--- src/rtl/aes_block_loader_if.sv ---
// Byte-stream ingress and block/key egress bundle for aes_block_loader.
// Master drives the byte stream and consumes blocks; slave is the loader.
interface aes_block_loader_if;
  logic [7:0]   s_data;
  logic         s_is_key;
  logic         s_valid;
  logic         s_ready;
  logic [127:0] block_out;
  logic [127:0] key_out;
  logic         out_valid;
  logic         out_ready;
  logic         key_valid;
  logic [3:0]   byte_cnt;
  logic         err_no_key;

  modport master (
    output s_data, s_is_key, s_valid, out_ready,
    input  s_ready, block_out, key_out, out_valid,
    input  key_valid, byte_cnt, err_no_key
  );

  modport slave (
    input  s_data, s_is_key, s_valid, out_ready,
    output s_ready, block_out, key_out, out_valid,
    output key_valid, byte_cnt, err_no_key
  );
endinterface

--- src/rtl/aes_block_loader.sv ---
// Byte-serial loader: assembles 16-byte key/plaintext groups into
// 128-bit words and holds them for the combinational AES-128 core.
module aes_block_loader #(
  parameter int BLOCK_BYTES = 16,
  parameter bit MSB_FIRST   = 1'b1
) (
  input  logic             clk,
  input  logic             rst_n,
  aes_block_loader_if.slave bus
);

  if (BLOCK_BYTES != 16) begin : g_bad_size
    $error("aes_block_loader supports only BLOCK_BYTES=16");
  end

  typedef enum logic {COLLECT, HOLD} state_e;

  state_e       state_q;
  logic [127:0] shadow_q;
  logic [127:0] shadow_d;
  logic [127:0] block_q;
  logic [127:0] key_q;
  logic [3:0]   cnt_q;
  logic         grp_key_q;
  logic         key_valid_q;
  logic         out_valid_q;
  logic         err_q;

  logic         accept;
  logic         grp_key;
  logic         drop;
  logic [3:0]   pos;

  assign accept  = bus.s_valid && (state_q == COLLECT);
  assign grp_key = (cnt_q == 4'd0) ? bus.s_is_key : grp_key_q;
  // Plaintext cannot start until a key exists; such bytes are swallowed.
  assign drop    = (cnt_q == 4'd0) && !bus.s_is_key && !key_valid_q;
  assign pos     = MSB_FIRST ? (4'd15 - cnt_q) : cnt_q;

  always_comb begin
    shadow_d = shadow_q;
    shadow_d[{pos, 3'b000} +: 8] = bus.s_data;
  end

  always_ff @(posedge clk or negedge rst_n) begin
    if (!rst_n) begin
      state_q     <= COLLECT;
      shadow_q    <= '0;
      block_q     <= '0;
      key_q       <= '0;
      cnt_q       <= '0;
      grp_key_q   <= 1'b0;
      key_valid_q <= 1'b0;
      out_valid_q <= 1'b0;
      err_q       <= 1'b0;
    end else begin
      err_q <= 1'b0;
      unique case (state_q)
        COLLECT: begin
          if (accept) begin
            if (drop) begin
              err_q <= 1'b1;
            end else begin
              shadow_q  <= shadow_d;
              grp_key_q <= grp_key;
              cnt_q     <= cnt_q + 4'd1;
              if (cnt_q == 4'd15) begin
                if (grp_key) begin
                  key_q       <= shadow_d;
                  key_valid_q <= 1'b1;
                end else begin
                  block_q     <= shadow_d;
                  out_valid_q <= 1'b1;
                  state_q     <= HOLD;
                end
              end
            end
          end
        end
        HOLD: begin
          if (bus.out_ready) begin
            out_valid_q <= 1'b0;
            state_q     <= COLLECT;
          end
        end
        default: ;
      endcase
    end
  end

  assign bus.s_ready    = (state_q == COLLECT);
  assign bus.block_out  = block_q;
  assign bus.key_out    = key_q;
  assign bus.out_valid  = out_valid_q;
  assign bus.key_valid  = key_valid_q;
  assign bus.byte_cnt   = cnt_q;
  assign bus.err_no_key = err_q;

endmodule

--- src/flat_wrapper.sv ---
// flat-port wrapper written by rule: the top's interface ports become plain ports
module aes_block_loader_flat 
#(
  parameter int BLOCK_BYTES = 16,
  parameter bit MSB_FIRST   = 1'b1
)
  (clk, rst_n, bus_s_data, bus_s_is_key, bus_s_valid, bus_out_ready, bus_s_ready, bus_block_out, bus_key_out, bus_out_valid, bus_key_valid, bus_byte_cnt, bus_err_no_key);
  aes_block_loader_if bus_i ();
  input  logic clk;
  input  logic rst_n;
  input wire logic [$bits(bus_i.s_data)-1:0] bus_s_data;
  input wire logic [$bits(bus_i.s_is_key)-1:0] bus_s_is_key;
  input wire logic [$bits(bus_i.s_valid)-1:0] bus_s_valid;
  input wire logic [$bits(bus_i.out_ready)-1:0] bus_out_ready;
  output wire logic [$bits(bus_i.s_ready)-1:0] bus_s_ready;
  output wire logic [$bits(bus_i.block_out)-1:0] bus_block_out;
  output wire logic [$bits(bus_i.key_out)-1:0] bus_key_out;
  output wire logic [$bits(bus_i.out_valid)-1:0] bus_out_valid;
  output wire logic [$bits(bus_i.key_valid)-1:0] bus_key_valid;
  output wire logic [$bits(bus_i.byte_cnt)-1:0] bus_byte_cnt;
  output wire logic [$bits(bus_i.err_no_key)-1:0] bus_err_no_key;
  assign bus_i.s_data = bus_s_data;
  assign bus_i.s_is_key = bus_s_is_key;
  assign bus_i.s_valid = bus_s_valid;
  assign bus_i.out_ready = bus_out_ready;
  assign bus_s_ready = bus_i.s_ready;
  assign bus_block_out = bus_i.block_out;
  assign bus_key_out = bus_i.key_out;
  assign bus_out_valid = bus_i.out_valid;
  assign bus_key_valid = bus_i.key_valid;
  assign bus_byte_cnt = bus_i.byte_cnt;
  assign bus_err_no_key = bus_i.err_no_key;
  aes_block_loader #(.BLOCK_BYTES(BLOCK_BYTES), .MSB_FIRST(MSB_FIRST)) u_core (.clk(clk), .rst_n(rst_n), .bus(bus_i));
endmodule
--- config.mk ---
export PLATFORM = asap7
export DESIGN_NAME = aes_block_loader_flat
export DESIGN_NICKNAME = d
export VERILOG_FILES = /design/src/rtl/aes_block_loader_if.sv /design/src/rtl/aes_block_loader.sv /design/src/flat_wrapper.sv
export SDC_FILE = /design/constraint.sdc
export NUM_CORES = 1
export LEC_CHECK = 0
export BUFFER_PORTS_ARGS = -buffer_cell BUFx2_ASAP7_75t_R
export CORE_ASPECT_RATIO = 2
export CORE_MARGIN = 1.2
export CORE_UTILIZATION = 35
export CORNER = BC
export DETAILED_ROUTE_END_ITERATION = 6
export PLACE_DENSITY_LB_ADDON = 0.3
export SLEW_MARGIN = 25
export SYNTH_ARGS = -nofsm -noshare
export SYNTH_HDL_FRONTEND = slang
export SYNTH_SLANG_ARGS = --single-unit
--- constraint.sdc ---
# times in ps, capacitances in fF
create_clock -name clk -period 250 [get_ports clk]
set_clock_uncertainty 15 [all_clocks]
set_input_delay 0 -clock clk [delete_from_list [all_inputs] [get_ports clk]]
set_output_delay 0 -clock clk [all_outputs]
set_load 2 [all_outputs]
# Word level (Yosys, flattened, before mapping)
# Cells that the tools add are included.
# classes
n_eq_ne,6
multipliers,0
order_cmp,0
mux,17
addsub,3
shift,2
bitwise,3
div,0
n_reduce_logical,10
# ops
op,n
bitwise mux 128 bit,1
variable shift 8 x 9 -> 128 bit (first input constant),1
indexed part select 8 x 9 -> 128 bit,1
AND reduction 5 bit,3
two-way mux 1 bit,14
negation 7 -> 9 bit,1
inequality test 2 bit (second input constant),3
adder 4 x 1 -> 4 bit (second input constant),1
== test 4 bit (second input constant),1
zero test 4 bit,1
inequality test 2 x 1 -> 1 bit (second input constant),2
one-hot mux 1 bit (2 select lines),2
subtractor 4 bit (first input constant),1
logical AND 1 bit,3
NOT 1 bit,3
AND reduction 3 bit,1
zero test 1 bit,2
# word_totals
romBits,0
memories,0
output_inout_bits,264
mem_bits_rw,0
inputBits,13
reg_bits,393
latchBits,0

# Depth between registers and ports, before layout
# Gate-level depths: netlist of run 1.
# logic_depth
ltp_word,7
mapped_depth,8
ltp_nobuf,4

# Worst setup path before layout of run 1
# No wires, ideal clock.
# synth_path
kind,reg2reg
from,register u_core.state_q
to,register u_core.shadow_q[102]
n_path_buf,3
setup_slack_ps,23.9
period_less_slack_ps,226.1
stages_incl_launch_ff,8
t_arrival_ps,196.4
t_required_ps,220.3
cell_sequence,DFFASRHQNx1 > NAND2x2 > BUFx2 > OR5x1 > BUFx3 > BUFx3 > NAND2x1 > OA21x2
# synth_between
elab_chain_len,3
# synth_rtl
item,line_no,text
start: declaration,aes_block_loader.sv:18,state_e state_q;
start signal: assignment,aes_block_loader.sv:47,state_q <= COLLECT;
start signal: assignment,aes_block_loader.sv:74,state_q <= HOLD;
start signal: assignment,aes_block_loader.sv:83,state_q <= COLLECT;
NOT 1 bit (no line) (*),n/a,
logical AND 1 bit,aes_block_loader.sv:34,assign accept = bus.s_valid && (state_q == COLLECT);
AND reduction 3 bit (no line) (*),n/a,
end signal: assignment,aes_block_loader.sv:64,shadow_q <= shadow_d;
end: declaration,aes_block_loader.sv:19,logic [127:0] shadow_q;
# Every way passes the cells marked *; elsewhere a longest branch is shown, timed or not.
# A chain may end at the register's enable or synchronous reset.

# Worst setup path in the final report of run 1
# layout_path
from,register u_core.cnt_q[3] (netlist: u_core.bus.byte_cnt[3])
to,register u_core.block_q[74] (netlist: u_core.bus.block_out[74])
# layout_between
elab_chain_len,5
word_cells_on_any_way,13
# layout_rtl
item,line_no,text
start: declaration,aes_block_loader.sv:23,logic [3:0] cnt_q;
start signal: assignment,aes_block_loader.sv:66,cnt_q <= cnt_q + 4'd1;
branches (longest 5 deep; another with negation 7 -> 9 bit),n/a,
end signal: assignment,aes_block_loader.sv:72,block_q <= shadow_d;
end: declaration,aes_block_loader.sv:21,logic [127:0] block_q;
# Parallel ways; which one is timed is not known.

==> flow_metrics.py, run 1 <==
metrics = {
    "finish": {
        "final_cells": 2894,
        "fin_util_pct": 41.19,
        "num-nets-final": 2583,
        "n_fill_cell": 4210,
        "multi_input_comb_area_um2": 137.3,
        "diodes": 0,
        "layout-drive-gt1-share_pct": 38.61,
        "area_growth_pct": 16.85,
        "seq_area_um2": 145.9,
    },
    "setup_path": {
        "crit_path_start": "u_core.bus.byte_cnt[3]",
        "crit_path_cell_trace": "BUFx6f, BUFx24, OA31x2, AOI21x1",
        "worstSetupPathType": "flip-flop to flip-flop",
        "slowest_delay_ps": 56,
        "critPathRequiredTime_ps": 298,
        "critical_path_depth": 4,
        "crit_slowest_cell": "DFFASRHQNx1",
        "cp.arrival_ps": 297,
        "regToRegStartpoint": "u_core.bus.byte_cnt[3]",
        "path_delay_family": "compound AO/OA/AOI/OAI gates",
        "cp_max_fo": 69,
        "start_kind": "flip-flop",
        "r2r_cells": 4,
        "r2r_slack_ps": 0.3,
        "worst-path-buf-inv": 2,
        "r2r_end": "u_core.bus.block_out[74]",
        "worst_setup_path_end_kind": "flip-flop",
        "endpoint": "u_core.bus.block_out[74]",
    },
    "sta": {
        "period_share_pct": 99.88,
        "rsz0062_at_grt": "no",
        "final.min_clock_period_ps": 249.7,
        "finalSetupViolCount": 0,
        "fmax_mhz": 4005,
        "hold_viol_final": 0,
        "setup_ws_ps": 0.2916,
        "drv_slew": 0,
        "fin_tns_setup_ps": 0,
        "worstMarginPinSlew_ps": 221.1,
        "slew_headroom_pct": 30.92,
    },
    "logic_synthesis": {
        "synthesis.area_um2": 313.5,
        "ys_seq_elements": 385,
        "yosysUniqueCellTypes": 28,
        "synthFlopType": "DFFASRHQNx1",
        "synth-seq-area-share_pct": 46.56,
        "synthCells": 1939,
        "yosysMostFrequentCell": "DFFASRHQNx1",
        "synth_warnings": 1,
        "ys_top_cells_by_count": "DFFASRHQNx1, INVx1, OA21x2",
        "yosys-top-cells-area": "DFFASRHQNx1, AO31x2, OA21x2",
        "synth_top_area_cell": "DFFASRHQNx1",
        "synth_top_area_share_pct": 46.56,
        "synthArstFlopShare_pct": 100.0,
        "syn-mean-instance-area_um2": 0.1617,
    },
    "global_route": {
        "grt_max_degree": 70,
        "gr-total-overflow": 0,
        "grt_pass1_wl_um": 12970,
        "grt_pass1_vias": 19980,
        "grt_usage_pct": 9.859,
    },
    "place": {
        "dpl_worst_slack_ps": 14.55,
        "place_inst": 2800,
        "hpwl_um": 6060,
        "gp_congestion": 0.5718,
        "io_buffers": 276,
    },
    "route": {
        "detail-route-antenna-nets": 0,
        "firstDrtPassIters": 4,
        "drtIter0Drc": 409,
        "wl_m3_um": 4815,
        "top_layer_used": "M5",
        "drcViolationCount": 0,
        "routed_via_density": 7.558,
        "via_count": 21872,
        "wl_m4_um": 684,
        "routedWlPerCell_um": 3.076,
        "wl_um": 8902,
        "wl_m2_um": 3182,
    },
    "floorplan": {
        "start_util_pct": 35.25,
        "dieHeight_um": 44.72,
        "ios": 277,
        "row_count": 156,
        "dieArea_um2": 1054,
        "fp.coreArea_um2": 889.3,
        "die_x_um": 23.56,
    },
    "cts": {
        "cts_made_buffers": 19,
        "cts_max_level": 1,
        "cts_buffer_depth": 3,
        "path_clk_slew_ps": 16,
        "clock_sinks": 385,
        "cts-root-buf": "BUFx8",
        "cts_tree": "done",
        "clkLatencyLatePin_ps": 72,
    },
    "power_and_ir_drop": {
        "p_leak_uw": 0.1757,
        "irDropWorstVdd_mv": 12.46,
        "power_uw": 13350,
        "pwr_density_cell_nw_per_um2": 36450,
    },
    "run": {
        "cap_violations": 0,
    },
    "hold_path": {
        "hp-class": "primary input to flip-flop",
    },
    "run_status": {
        "outcome": "finished clean",
    },
}
## worst min-delay path by stage
stage / from / end / depth (start not counted)
finish: bus_s_data[3] / u_core.bus.key_out[3] / 8
global route: bus_s_data[7] / u_core.shadow_q[23] / 6
CTS: bus_s_data[3] / u_core.bus.key_out[3] / 8
detailed placement: rst_n / u_core.bus.block_out[124] / 1
global placement: rst_n / u_core.bus.block_out[124] / 1
floorplan: rst_n / u_core.bus.block_out[0] / 0
## cell usage in the layout, fill, tap and decap left out, types with 12 or more instances in the layout
| master | n |
|---|---|
| DFFASRHQNx1 | 385 |
| TIEHIx1 | 385 |
| BUFx2 | 337 |
| INVx1 | 270 |
| OA21x2 | 249 |
| AOI21x1 | 176 |
| AO31x2 | 128 |
| NAND2x1 | 116 |
| OA31x2 | 112 |
| AND4x1 | 81 |
| AO21x1 | 81 |
| BUFx3 | 73 |
| BUFx6f | 42 |
| AND5x1 | 32 |
| AND3x1 | 17 |
| BUFx16f | 16 |
| OR4x1 | 15 |
| NOR2x1 | 12 |
## sequential cells by signal, indices dropped and copies added (netlist names)
register,cells
u_core.bus.key_out,128
u_core.state_q,1
u_core.bus.byte_cnt,4
u_core.bus.err_no_key,1
u_core.bus.out_valid,1
u_core.bus.block_out,128
u_core.grp_key_q,1
u_core.shadow_q,120
u_core.bus.key_valid,1
## tightest hold or removal path, stage by stage
cell    delay, ps
BUFx2          10
BUFx2          12
BUFx2          12
BUFx2          13
BUFx2          13
BUFx3          14
AND4x1         15
AO21x1         13
## through the flow
stage,area [um^2],hold WS (ps)
floorplan,330.3,-31.90
global placement,354.4,-11.75
detailed placement,354.4,-12.15
CTS,366.1,1.577
global route,366.3,6.046
finish,366.3,8.163
## per-layer routing
layer / up-vias / global-route usage, %
M1: 7535 / -
M2: 12890 / 21.46
M3: 1294 / 22.29
M4: 153 / 2.013
M5: 0 / 1.843
M6: 0 / 0
M7: - / 0
## kinds of logic (layout without fill, tap and decap cells)
logic type / Yosys count / in the layout / share of synthesized area [%]
AOI/OAI and AO/OA: 749 / 749 / 34.38
buffers and inverters: 501 / 760 / 9.683
DFF: 385 / 385 / 46.56
and+or+nand+nor: 300 / 300 / 9.218
xor gates and xnor gates: 3 / 3 / 0.1535
other: 1 / 385 / 0.01395
## timing repair
action	in CTS	in global routing
hold buffers	60	0
setup buffers	0	1
endpoints found under the hold margin	579	0
setup endpoints to repair	0	16
resized for setup	0	3
## area by class of cell
| cell class | instances | share of cell area [%] |
|---|---|---|
| multi-input combinational | 1052 | 37.48 |
| timing repair buffer | 453 | 10.28 |
| clock inverter | 8 | 0.2468 |
| tap | 312 | 2.484 |
| tie | 385 | 4.597 |
| inverter | 274 | 3.296 |
| sequential | 385 | 39.84 |
| clock buffer | 25 | 1.775 |
## power by group
group,switching (uW),leakage (uW),internal [uW]
logic,4050,0.121,3200
clock network,831,0.00693,745
registers,617,0.0473,3910
No activity file was read; power rests on OpenSTA's default activity.
==> run 2, diff against run 1 <==
--- a/config.mk
+++ b/config.mk
@@ -12,6 +12,7 @@
 export CORNER = BC
 export DETAILED_ROUTE_END_ITERATION = 6
 export PLACE_DENSITY_LB_ADDON = 0.3
+export RECOVER_POWER = 50
 export SLEW_MARGIN = 25
 export SYNTH_ARGS = -nofsm -noshare
 export SYNTH_HDL_FRONTEND = slang
==> flow_metrics.py, run 2 (synthesis results as in run 1) <==
metrics = {
    "run_status": {
        "outcome": "finished clean",
    },
    "floorplan": {
        "fp.coreArea_um2": 889.3,
        "ios": 277,
        "dieArea_um2": 1054,
        "row_count": 156,
        "start_util_pct": 35.25,
        "die_x_um": 23.56,
        "dieHeight_um": 44.72,
    },
    "sta": {
        "finalSetupViolCount": 0,
        "period_share_pct": 99.76,
        "drv_slew": 0,
        "fin_tns_setup_ps": 0,
        "hold_viol_final": 0,
        "slew_headroom_pct": 36.84,
        "final.min_clock_period_ps": 249.4,
        "rsz0062_at_grt": "no",
        "worstMarginPinSlew_ps": 202.1,
        "fmax_mhz": 4010,
    },
    "route": {
        "detail-route-antenna-nets": 0,
        "wl_m4_um": 694,
        "via_count": 21838,
        "wl_um": 8894,
        "drcViolationCount": 0,
        "wl_m3_um": 4812,
        "routedWlPerCell_um": 3.073,
        "wl_m2_um": 3160,
        "routed_via_density": 7.546,
        "firstDrtPassIters": 4,
        "drtIter0Drc": 429,
    },
    "cts": {
        "cts_tree": "done",
        "cts_buffer_depth": 3,
        "cts_max_level": 1,
        "clock_sinks": 385,
        "cts-root-buf": "BUFx8",
        "path_clk_slew_ps": 16,
        "cts_made_buffers": 19,
        "clkLatencyLatePin_ps": 72,
    },
    "power_and_ir_drop": {
        "irDropWorstVdd_mv": 12.44,
        "pwr_density_cell_nw_per_um2": 36480,
        "p_leak_uw": 0.1752,
    },
    "setup_path": {
        "worst-path-buf-inv": 2,
        "start_kind": "flip-flop",
        "worstSetupPathType": "flip-flop to flip-flop",
        "critPathRequiredTime_ps": 298,
        "cp.arrival_ps": 297,
        "crit_path_cell_trace": "BUFx6f, BUFx24, OA31x2, AOI21x1",
        "worst_setup_path_end_kind": "flip-flop",
        "crit_slowest_cell": "DFFASRHQNx1",
        "cp_max_fo": 69,
        "slowest_delay_ps": 56,
        "path_delay_family": "compound AO/OA/AOI/OAI gates",
    },
    "global_route": {
        "use_m4_pct": 2.013,
        "use_m2_pct": 21.46,
        "grt_usage_pct": 9.859,
        "m3_usage_pct": 22.29,
        "grt_max_degree": 70,
        "grt_pass1_wl_um": 12970,
        "gr-total-overflow": 0,
        "grt_pass1_vias": 19980,
        "busiest_layer": "M3",
    },
    "finish": {
        "diodes": 0,
        "final_cells": 2894,
        "num-nets-final": 2583,
        "layout-drive-gt1-share_pct": 38.61,
        "area_growth_pct": 16.72,
        "layout_common_cells": "DFFASRHQNx1, TIEHIx1, BUFx2",
        "fin_area_um2": 365.9,
        "n_fill_cell": 4217,
    },
    "place": {
        "io_buffers": 276,
        "gp_congestion": 0.5718,
        "hpwl_um": 6060,
        "place_inst": 2800,
        "dpl_cell_area_um2": 354.4,
    },
    "hold_path": {
        "hp-class": "primary input to flip-flop",
    },
    "run": {
        "cap_violations": 0,
    },
}
## run 2: layout make-up
type | instances | area, um^2 | area share (%)
Sequential cell | 385 | 145.9 | 39.89
Multi-Input combinational cell | 1052 | 137.3 | 37.52
Timing Repair Buffer | 453 | 37.25 | 10.18
Tie cell | 385 | 16.84 | 4.602
Inverter | 274 | 12.07 | 3.299
Tap cell | 312 | 9.098 | 2.486
Clock buffer | 25 | 6.503 | 1.777
Clock inverter | 8 | 0.9040 | 0.2471
## run 2: worst paths after layout
check                                           endpoint  slack (ps)  cells past startpoint                    from
worst max-delay path            u_core.bus.block_out[74]         0.6                      4  u_core.bus.byte_cnt[3]
worst min-delay path               u_core.bus.key_out[3]           8                      8           bus_s_data[3]
worst max register to register  u_core.bus.block_out[74]         0.6                      4  u_core.bus.byte_cnt[3]
worst min register to register      u_core.bus.key_valid          25                      1    u_core.bus.key_valid
max in group asynchronous        u_core.bus.key_out[116]          58                      7                   rst_n
min in group asynchronous            u_core.shadow_q[87]          12                      6                   rst_n
## run 2: metal layers
| metal | share of wire [%] | vias to the layer above |
|---|---|---|
| M7 | 0 | - |
| M4 | 7.8 | 177 |
| M6 | 0 | 0 |
| M5 | 2.6 | 0 |
| M2 | 36 | 12821 |
| M3 | 54 | 1305 |
| M1 | - | 7535 |
## run 2: worst min-delay path, cell delays in order
cell    delay (ps)
BUFx2           11
BUFx2           12
BUFx2           12
BUFx2           13
BUFx2           13
BUFx3           14
AND4x1          15
AO21x1          13
## run 2: repair_timing
item,4_1_cts,5_1_grt
hold buffers,60,0
setup buffers,0,1
endpoints found under the hold margin,579,0
setup endpoints to repair,0,16
resized for setup,0,3
## run 2: per-stage QoR
stage / hold WS [ps] / setup WS, ps / power (uW) / utilization [%]
after detailed placement: -12.15 / 14.55 / 11810 / 39.85
after global routing: 6.046 / 0.8528 / 13790 / 41.14
final: 7.958 / 0.6074 / 13350 / 41.14
after floorplan: -31.90 / 23.90 / 10180 / -
after global placement: -11.75 / 14.56 / 11730 / 39.85
after CTS: 1.577 / 0.2030 / 13410 / 41.17
## run 2: where the power goes
group | switching [uW] | internal, uW
Combinational | 4040 | 3200
Sequential | 616 | 3910
Clock | 833 | 745
Total | 5490 | 7850
==> run 3, diff against run 2 <==
--- a/config.mk
+++ b/config.mk
@@ -8,7 +8,7 @@
 export BUFFER_PORTS_ARGS = -buffer_cell BUFx2_ASAP7_75t_R
 export CORE_ASPECT_RATIO = 2
 export CORE_MARGIN = 1.2
-export CORE_UTILIZATION = 35
+export CORE_UTILIZATION = 60
 export CORNER = BC
 export DETAILED_ROUTE_END_ITERATION = 6
 export PLACE_DENSITY_LB_ADDON = 0.3
==> flow_metrics.py, run 3 (synthesis results as in run 1) <==
metrics = {
    "route": {
        "wl_m2_um": 2406,
        "routed_via_density": 7.776,
        "via_count": 21673,
        "drtIter0Drc": 551,
        "drcViolationCount": 0,
        "routedWlPerCell_um": 2.723,
        "wl_m3_um": 4053,
        "wl_m4_um": 936,
        "firstDrtPassIters": 5,
        "detail-route-antenna-nets": 0,
        "wl_um": 7590,
    },
    "cts": {
        "clock_sinks": 385,
        "cts_tree": "done",
        "cts_made_buffers": 18,
        "path_clk_slew_ps": 17,
        "cts_buffer_depth": 3,
        "cts_max_level": 1,
        "clkLatencyLatePin_ps": 69,
        "cts-root-buf": "BUFx8",
    },
    "sta": {
        "fmax_mhz": 4036,
        "fin_tns_setup_ps": 0,
        "hold_viol_final": 0,
        "period_share_pct": 99.11,
        "finalSetupViolCount": 0,
        "drv_slew": 0,
        "rsz0062_at_grt": "no",
        "slew_headroom_pct": 35.63,
        "worstMarginPinSlew_ps": 206.0,
        "final.min_clock_period_ps": 247.8,
    },
    "floorplan": {
        "dieArea_um2": 644.5,
        "start_util_pct": 60.63,
        "die_x_um": 18.56,
        "row_count": 119,
        "ios": 277,
        "dieHeight_um": 34.72,
        "fp.coreArea_um2": 517.0,
    },
    "power_and_ir_drop": {
        "pwr_density_cell_nw_per_um2": 36630,
        "seqPwrFrac_pct": 34.3,
        "power_uw": 13240,
        "swShare_pct": 40.71,
        "pwr-share-clk_pct": 11.8,
        "pwr-share-comb_pct": 53.9,
        "power.switching_uw": 5389,
        "internal-power_uw": 7849,
        "p_leak_uw": 0.1739,
        "irDropWorstVdd_mv": 18.01,
    },
    "place": {
        "hpwl_um": 5143,
        "io_buffers": 276,
        "gp_congestion": 0.5692,
    },
    "global_route": {
        "gr-total-overflow": 0,
        "grt_usage_pct": 13.77,
        "grt_pass1_vias": 19698,
        "grt_max_degree": 64,
        "grt_pass1_wl_um": 11390,
    },
    "setup_path": {
        "r2r_end": "u_core.bus.byte_cnt[0]",
        "worst_setup_path_end_kind": "output pin",
        "critPathRequiredTime_ps": 235,
        "regToRegStartpoint": "u_core.bus.byte_cnt[3]",
        "worstSetupPathType": "flip-flop to output pin",
        "cp.arrival_ps": 233,
        "cp_max_fo": 31,
        "start_kind": "flip-flop",
        "r2r_cells": 7,
        "r2r_slack_ps": 3,
    },
    "finish": {
        "num-nets-final": 2550,
        "layout-drive-gt1-share_pct": 37.78,
        "area_growth_pct": 15.29,
        "diodes": 0,
        "layout_common_cells": "DFFASRHQNx1, TIEHIx1, BUFx2",
    },
    "run_status": {
        "outcome": "finished clean",
    },
    "run": {
        "cap_violations": 0,
    },
    "hold_path": {
        "worstHoldStart": "bus_s_data[3]",
        "hold_depth": 6,
        "hp-class": "primary input to flip-flop",
        "holdPathEnd": "u_core.shadow_q[19]",
    },
}
==> run 3: cell count changes in the layout (fill, tap and decap cells not counted), sizes merged <==
cell / delta
INV: -4
BUF: -29
==> run 3: worst max-delay path by stage <==
stage,startpoint,to,slack [ps],cells past startpoint
4_1_cts,u_core.bus.byte_cnt[3],bus_byte_cnt[3],3,3
6_report,u_core.bus.byte_cnt[3],bus_byte_cnt[3],2,4
3_5_place_dp,u_core.bus.byte_cnt[0],u_core.bus.block_out[105],12,5
3_3_place_gp,u_core.bus.byte_cnt[0],u_core.bus.key_out[104],13,5
2_1_floorplan,u_core.state_q,u_core.shadow_q[102],24,7
5_1_grt,u_core.bus.byte_cnt[3],u_core.bus.byte_cnt[0],0.03,7
==> run 3: layout make-up <==
class                      count  area [um^2]
clock buffer                  28        6.882
tap                          238        6.940
sequential                   385        145.9
multi-input combinational   1052        137.2
tie                          385        16.84
clock inverter                 4       0.5395
inverter                     274        12.09
fill                        2508        155.6
timing repair buffer         421        34.95
==> run 3: power by group through the flow <==
stage / sequential [uW] / combinational [uW] / clock (uW)
6_report: 4540 / 7140 / 1560
5_1_grt: 4590 / 7370 / 1620
4_1_cts: 4540 / 7110 / 1560
3_5_place_dp: 4590 / 7060 / 0
3_3_place_gp: 4580 / 6970 / 0
2_1_floorplan: 4480 / 5700 / 0
==> run 3: metrics by stage <==
| stage | cell area [um^2] | hold slack (ps) | setup WS (ps) | util, % | std cells |
|---|---|---|---|---|---|
| final | 361.4 | 2.443 | 2.217 | 69.90 | 2787 |
| after global placement | 350.9 | -5.592 | 13.32 | 67.88 | 2707 |
| after floorplan | 330.3 | -31.90 | 23.90 | - | 2323 |
| after CTS | 361.8 | 0.4060 | 3.072 | 69.98 | 2786 |
| after detailed placement | 350.9 | -5.031 | 12.41 | 67.88 | 2707 |
| after global routing | 361.4 | 0.6540 | 0.03320 | 69.90 | 2787 |
==> run 3: layer usage <==
layer	up-vias	track usage [%]
M7	-	0
M2	12198	30.63
M6	2	0
M1	7469	-
M3	1808	30.75
M5	2	2.320
M4	194	3.236
==> run 3: repair_timing <==
item | CTS | global route
hold endpoints to repair | 560 | 0
pin swaps | 0 | 1
gates resized for setup | 1 | 0
endpoints found under the setup margin | 1 | 60
hold buffers | 47 | 0
setup buffers | 0 | 1
==> run 3: critical path, cell delays in order (launching register included) <==
cell	delay [ps]
DFFASRHQNx1	44
BUFx6f	18
INVx4	20
BUFx6f	30
BUFx2	26
